File: config.mk
export PLATFORM = ihp-sg13g2
export DESIGN_NAME = shift_unit_seq
export DESIGN_NICKNAME = d
export VERILOG_FILES = /design/src/rtl/shift_unit_seq.sv
export SDC_FILE = /design/constraint.sdc
export NUM_CORES = 1
export LEC_CHECK = 0
export ABC_AREA = 1
export BUFFER_PORTS_ARGS = -buffer_cell sg13g2_buf_2
export CORE_ASPECT_RATIO = 1.25
export CORE_MARGIN = 25
export CORE_UTILIZATION = 56
export CTS_BUF_LIST = sg13g2_buf_4 sg13g2_buf_8 sg13g2_buf_16
export CTS_CLUSTER_DIAMETER = 60
export DETAILED_ROUTE_END_ITERATION = 6
export GPL_ROUTABILITY_DRIVEN = 1
export GPL_TIMING_DRIVEN = 0
export PLACE_DENSITY = 0.81
export SETUP_SLACK_MARGIN = 0.2
export SLEW_MARGIN = 40
export SYNTH_ARGS = -nofsm -noshare
export SYNTH_HDL_FRONTEND = slang
export SYNTH_SLANG_ARGS = --single-unit
File: constraint.sdc
create_clock -name clk -period 1.33 [get_ports clk]
set_input_delay 0.133 -clock clk [delete_from_list [all_inputs] [get_ports clk]]
set_output_delay 0.133 -clock clk [all_outputs]
set_load 0.03 [all_outputs]
File: src/rtl/shift_unit_seq.sv
// shift_unit_seq: multi-cycle shift/rotate unit moving up to STEP bit positions per clock.
// Define SHIFT_CARRY_EN to add the CARRY_OUT port (last bit shifted or rotated out).
module shift_unit_seq #(
    parameter int WIDTH   = 8,
    parameter int SHAMT_W = 4,
    parameter int STEP    = 1
) (
    input  logic               clk,
    input  logic               RST,
    input  logic [WIDTH-1:0]   A,
    input  logic [WIDTH-1:0]   B,
    input  logic               SRC_SEL,
    input  logic [2:0]         ALU_FUN,
    input  logic [SHAMT_W-1:0] SHAMT,
    input  logic               Shift_Enable,
    input  logic               start,
    output logic               Busy,
    output logic [WIDTH-1:0]   SHIFT_OUT,
`ifdef SHIFT_CARRY_EN
    output logic               CARRY_OUT,
`endif
    output logic               SHIFT_Flag
);

    localparam logic [2:0] OP_LSR = 3'b000;
    localparam logic [2:0] OP_LSL = 3'b001;
    localparam logic [2:0] OP_ASR = 3'b010;
    localparam logic [2:0] OP_ROR = 3'b011;
    localparam logic [2:0] OP_ROL = 3'b100;

    localparam logic [SHAMT_W-1:0] WIDTH_A = SHAMT_W'(WIDTH);
    localparam logic [SHAMT_W-1:0] STEP_A  = SHAMT_W'(STEP);
    localparam logic [SHAMT_W-1:0] ONE_A   = SHAMT_W'(1);

    typedef enum logic [1:0] {S_IDLE, S_SHIFT, S_DONE} state_t;

    state_t               r_state;
    state_t               w_state_nxt;
    logic [WIDTH-1:0]     r_acc;
    logic [WIDTH-1:0]     r_out;
    logic [SHAMT_W-1:0]   r_cnt;
    logic [SHAMT_W-1:0]   w_eff;
    logic [SHAMT_W-1:0]   w_k;
    logic [2:0]           r_fun;
    logic                 r_flag;

    // Rotates wrap modulo WIDTH; plain shifts saturate at WIDTH (result fully filled).
    function automatic logic [SHAMT_W-1:0] eff_amt(input logic [2:0] fun,
                                                   input logic [SHAMT_W-1:0] amt);
        case (fun)
            OP_LSR, OP_LSL, OP_ASR: eff_amt = (amt > WIDTH_A) ? WIDTH_A : amt;
            OP_ROR, OP_ROL:         eff_amt = amt % WIDTH_A;
            default:                eff_amt = '0;
        endcase
    endfunction

    function automatic logic [WIDTH-1:0] step_shift(input logic [2:0] fun,
                                                    input logic [WIDTH-1:0] v,
                                                    input logic [SHAMT_W-1:0] k);
        logic signed [WIDTH-1:0] sv;
        logic [2*WIDTH-1:0]      dbl;
        sv  = $signed(v);
        dbl = '0;
        case (fun)
            OP_LSR:  step_shift = v >> k;
            OP_LSL:  step_shift = v << k;
            OP_ASR:  step_shift = $unsigned(sv >>> k);
            OP_ROR: begin
                dbl        = {v, v} >> k;
                step_shift = dbl[WIDTH-1:0];
            end
            OP_ROL: begin
                dbl        = {v, v} << k;
                step_shift = dbl[2*WIDTH-1:WIDTH];
            end
            default: step_shift = v;
        endcase
    endfunction

`ifdef SHIFT_CARRY_EN
    logic r_cy;
    logic r_cy_kill;
    logic w_kill;

    // Bit that leaves the word on the last single-position move of a k-position step.
    function automatic logic step_carry(input logic [2:0] fun,
                                        input logic [WIDTH-1:0] v,
                                        input logic [SHAMT_W-1:0] k);
        logic [WIDTH-1:0] t;
        t          = '0;
        step_carry = 1'b0;
        case (fun)
            OP_LSR, OP_ASR, OP_ROR: begin
                t          = v >> (k - ONE_A);
                step_carry = t[0];
            end
            OP_LSL, OP_ROL: begin
                t          = v << (k - ONE_A);
                step_carry = t[WIDTH-1];
            end
            default: step_carry = 1'b0;
        endcase
    endfunction

    assign w_kill = ((ALU_FUN == OP_LSR) || (ALU_FUN == OP_LSL)) && (SHAMT > WIDTH_A);
`endif

    always_comb begin
        w_state_nxt = r_state;
        w_eff       = eff_amt(ALU_FUN, SHAMT);
        w_k         = (r_cnt < STEP_A) ? r_cnt : STEP_A;
        case (r_state)
            S_IDLE:  if (start) w_state_nxt = (w_eff != '0) ? S_SHIFT : S_DONE;
            S_SHIFT: if (r_cnt == w_k) w_state_nxt = S_DONE;
            S_DONE:  w_state_nxt = S_IDLE;
            default: w_state_nxt = S_IDLE;
        endcase
    end

    always_ff @(posedge clk) begin
        if (RST) begin
            r_state <= S_IDLE;
        end else if (Shift_Enable) begin
            r_state <= w_state_nxt;
        end
    end

    // Accumulator / result stage; a disabled cycle holds everything, including a pending flag.
    always_ff @(posedge clk) begin
        if (RST) begin
            r_acc  <= '0;
            r_cnt  <= '0;
            r_fun  <= '0;
            r_out  <= '0;
            r_flag <= 1'b0;
`ifdef SHIFT_CARRY_EN
            r_cy      <= 1'b0;
            r_cy_kill <= 1'b0;
            CARRY_OUT <= 1'b0;
`endif
        end else if (Shift_Enable) begin
            r_flag <= (r_state == S_DONE);
            case (r_state)
                S_IDLE: begin
                    if (start) begin
                        r_acc <= SRC_SEL ? B : A;
                        r_fun <= ALU_FUN;
                        r_cnt <= w_eff;
`ifdef SHIFT_CARRY_EN
                        r_cy      <= 1'b0;
                        r_cy_kill <= w_kill;
`endif
                    end
                end
                S_SHIFT: begin
                    r_acc <= step_shift(r_fun, r_acc, w_k);
                    r_cnt <= r_cnt - w_k;
`ifdef SHIFT_CARRY_EN
                    r_cy  <= step_carry(r_fun, r_acc, w_k);
`endif
                end
                S_DONE: begin
                    r_out <= r_acc;
`ifdef SHIFT_CARRY_EN
                    CARRY_OUT <= r_cy & ~r_cy_kill;
`endif
                end
                default: ;
            endcase
        end
    end

    assign Busy       = (r_state == S_SHIFT);
    assign SHIFT_OUT  = r_out;
    assign SHIFT_Flag = r_flag & Shift_Enable;

endmodule

==> impl_metrics.csv <==
group,metric,value,unit
clock_network,worstSkewPairLatency,0.19,ns
clock_network,clk_path_buf_depth,2,
logic_synthesis,synthesis.yosys.warnings,1,
sta,fin_setup_tns,0,ns
sta,slew_viol_final,0,
sta,timing.fmax,0.945,GHz
final_layout,layout.cell_area.non_filler,3960,um^2
power,total_leakage_power,99.8,nW
floorplan,n_tap_cell,0,
final_layout,areaGrowthSynthToFinish,24.9,%
placed_design,io_buffers,37,
logic_synthesis,syn_area,3170,um^2
global_route,grt_antenna_before_repair,0,
clock_network,cts.root.buffer_cell,"sg13g2_buf_4",
sta,tightestPinTransition,0.210,ns
critical_path,critical_path.endpoint_type,"register",
detailed_routing,initialDrtViolationCount,88,
logic_synthesis,seq_area_frac_synth,0.402,
power,worst_ir_drop_vdd,0.00352,V
status,result_of_the_run,"finished, final reports clean",
sta,post-route-period-util,0.796,
floorplan,floorplan.die.height,134,um
job,maxCapViolCount,0,
sta,number_of_max_fanout_violations_in_the_final_report,0,
placed_design,gp_congestion,0.530,
critical_path,worst_r2r_path_depth,10,
logic_synthesis,netlist-cell-type-count,24,
floorplan,initial_core_util,0.598,
clock_network,tritoncts,"done",
placed_design,cell_area_placed,3740,um^2
floorplan,ios,38,
sta,finalHoldViolCount,0,
logic_synthesis,synthDominantAreaCellType,"sg13g2_dfrbpq_1",
critical_path,type_of_the_setup_path_with_the_least_slack,"reg -> reg",
detailed_routing,drt-wirelength-per-cell,19.4,um
sta,grt_setup_unrepaired,"yes",
detailed_routing,post_detailed_route_drc_marker_count,0,
critical_path,critical_path.max_fanout,8,
logic_synthesis,netlist_top_cells_count,"sg13g2_nand2_1, sg13g2_a21oi_1, sg13g2_inv_1",
floorplan,floorplan.die_area,15700,um^2
final_layout,filler_cell_count,271,
placed_design,dp_hpwl,5390,um
detailed_routing,via_per_inst,5.33,
global_route,grt_pass1_wl,10700,um
logic_synthesis,synth.most_common_cell,"sg13g2_nand2_1",
floorplan,row_count,21,
power,pwr_density_cell,457,nW/um^2
logic_synthesis,synth_area_per_cell,12.3,um^2
final_layout,antennaDiodeCount,0,
logic_synthesis,syn-instance-count,258,
logic_synthesis,synth_top_area_frac,0.402,
global_route,grt_start_max_net_pins,9,
sta,setup_slack,0.272,ns
detailed_routing,ant_nets,0,
global_route,globalRouteOverflowTotal,0,
sta,report.final.setup_viol,0,
logic_synthesis,ys_top_cells_by_area,"sg13g2_dfrbpq_1, sg13g2_nand2_1, sg13g2_a21oi_1",
detailed_routing,routed_wl,6780,um
logic_synthesis,ys_dominant_reg_cell,"sg13g2_dfrbpq_1",
worst_hold_path,hold_path.class,"in -> reg",
final_layout,num-nets-final,377,
final_layout,drive_gt1_frac,0.221,
clock_network,clock_tree.htree_level_count,2,
global_route,grt_pass1_vias,1778,
global_route,grt.total_usage,0.0600,
critical_path,arr_time_crit_path,1.13,ns
critical_path,setup.worst_path.start_class,"register",
logic_synthesis,flop_and_latch_count_out_of_synthesis,26,
detailed_routing,num_vias,1860,
sta,slew_headroom,0.916,
power,total_power,1.81,mW
clock_network,cts.reportedPaths.clkPinSlew,0.05,ns
sta,clock-skew-final,0.00544,ns
worst_hold_path,whs_path_depth,2,
clock_network,cts.sink_count,26,
sta,period_minus_slack,1.06,ns
sta,fin_worst_hold_slack,0.0927,ns
placed_design,dp_worst_setup_slack,0.0477,ns
floorplan,die_width,117,um
floorplan,core,5300,um^2
critical_path,critical_path_required,1.40,ns
detailed_routing,drt_pre_antenna_iters,4,
clock_network,tritoncts.num_buffers,5,
## layout make-up
class,count,area [um^2],area share
timing repair buffer,59,517,0.131
tie,26,189,0.0477
clock inverter,2,10.9,0.00275
multi-input combinational,183,1570,0.396
buffer,8,87.1,0.0220
clock buffer,5,72.6,0.0183
inverter,40,232,0.0587
sequential,26,1280,0.324
## power by group
part	internal (mW)	total, mW	switching [mW]
Clock	0.144	0.319	0.175
Combinational	0.145	0.348	0.203
Sequential	1.11	1.14	0.0271
## state kept, by name (all words and copies together) (netlist names)
name       count
r_flag         1
r_cnt          4
r_fun          3
r_acc          8
SHIFT_OUT      8
r_state        2
## repair_timing
action	4_1_cts	5_1_grt
pin swaps	2	1
hold buffers	0	0
setup buffers	5	9
resized for setup	5	6
setup endpoints to repair	9	9
## per-stage QoR
stage	utilization	cells
after floorplan	-	283
after global placement	0.696	320
after detailed placement	0.707	328
after CTS	0.731	340
after global routing	0.747	349
final	0.747	349
## cell usage in the layout (no fill, tap or decap)
cell type / netlist / final
sg13g2_nor3_2: 1 / 1
sg13g2_dfrbpq_2: 0 / 4
sg13g2_nand2_2: 4 / 4
sg13g2_buf_4: 1 / 8
sg13g2_inv_2: 5 / 5
sg13g2_nand3_1: 11 / 11
sg13g2_nor2_2: 4 / 4
sg13g2_inv_4: 1 / 1
sg13g2_nand3b_1: 1 / 1
sg13g2_buf_1: 3 / 19
sg13g2_o21ai_1: 25 / 25
sg13g2_dfrbpq_1: 26 / 22
sg13g2_nor3_1: 2 / 2
sg13g2_a21oi_1: 41 / 41
sg13g2_nor2b_1: 8 / 8
sg13g2_nand4_1: 1 / 1
sg13g2_and2_1: 1 / 1
sg13g2_nand2_1: 67 / 67
sg13g2_nor2b_2: 2 / 2
sg13g2_buf_8: 1 / 1
sg13g2_nor2_1: 12 / 12
sg13g2_buf_2: 3 / 44
sg13g2_tiehi: 1 / 26
sg13g2_inv_1: 34 / 36
sg13g2_a21oi_2: 3 / 3
## cell families after synthesis
| family | Yosys count | synth area share |
|---|---|---|
| flops | 26 | 0.402 |
| other cells | 1 | 0.00229 |
| compound gates | 69 | 0.203 |
| buf+inv | 48 | 0.101 |
| simple gates | 114 | 0.292 |
## worst paths after layout
path	start	end	slack (ns)
hold / removal	RST	r_flag	0.09
hold reg to reg	r_cnt[3]	r_cnt[3]	0.31
setup reg to reg	r_state[1]	r_acc[2]	0.27
setup / recovery	r_state[1]	r_acc[2]	0.27
## critical path: stages, from the launching register on
cell and delay, ns:
sg13g2_dfrbpq_2 0.22, sg13g2_nor2_2 0.05, sg13g2_a21oi_2 0.07, sg13g2_nand2_2 0.09, sg13g2_inv_4 0.05, sg13g2_nand2_2 0.09
sg13g2_buf_4 0.10, sg13g2_buf_4 0.09, sg13g2_nor2b_2 0.06, sg13g2_nand2_2 0.06, sg13g2_a21oi_2 0.05
## routing by layer
metal | vias to the layer above | track usage | share of wire | wire length [um]
Metal5 | - | 0 | 0 | 0
Metal4 | 0 | 0 | 0.036 | 244
Metal1 | 996 | - | - | -
Metal3 | 56 | 0.0884 | 0.42 | 2870
Metal2 | 808 | 0.161 | 0.54 | 3660
Note: power is estimated with default switching activity, not from simulation.
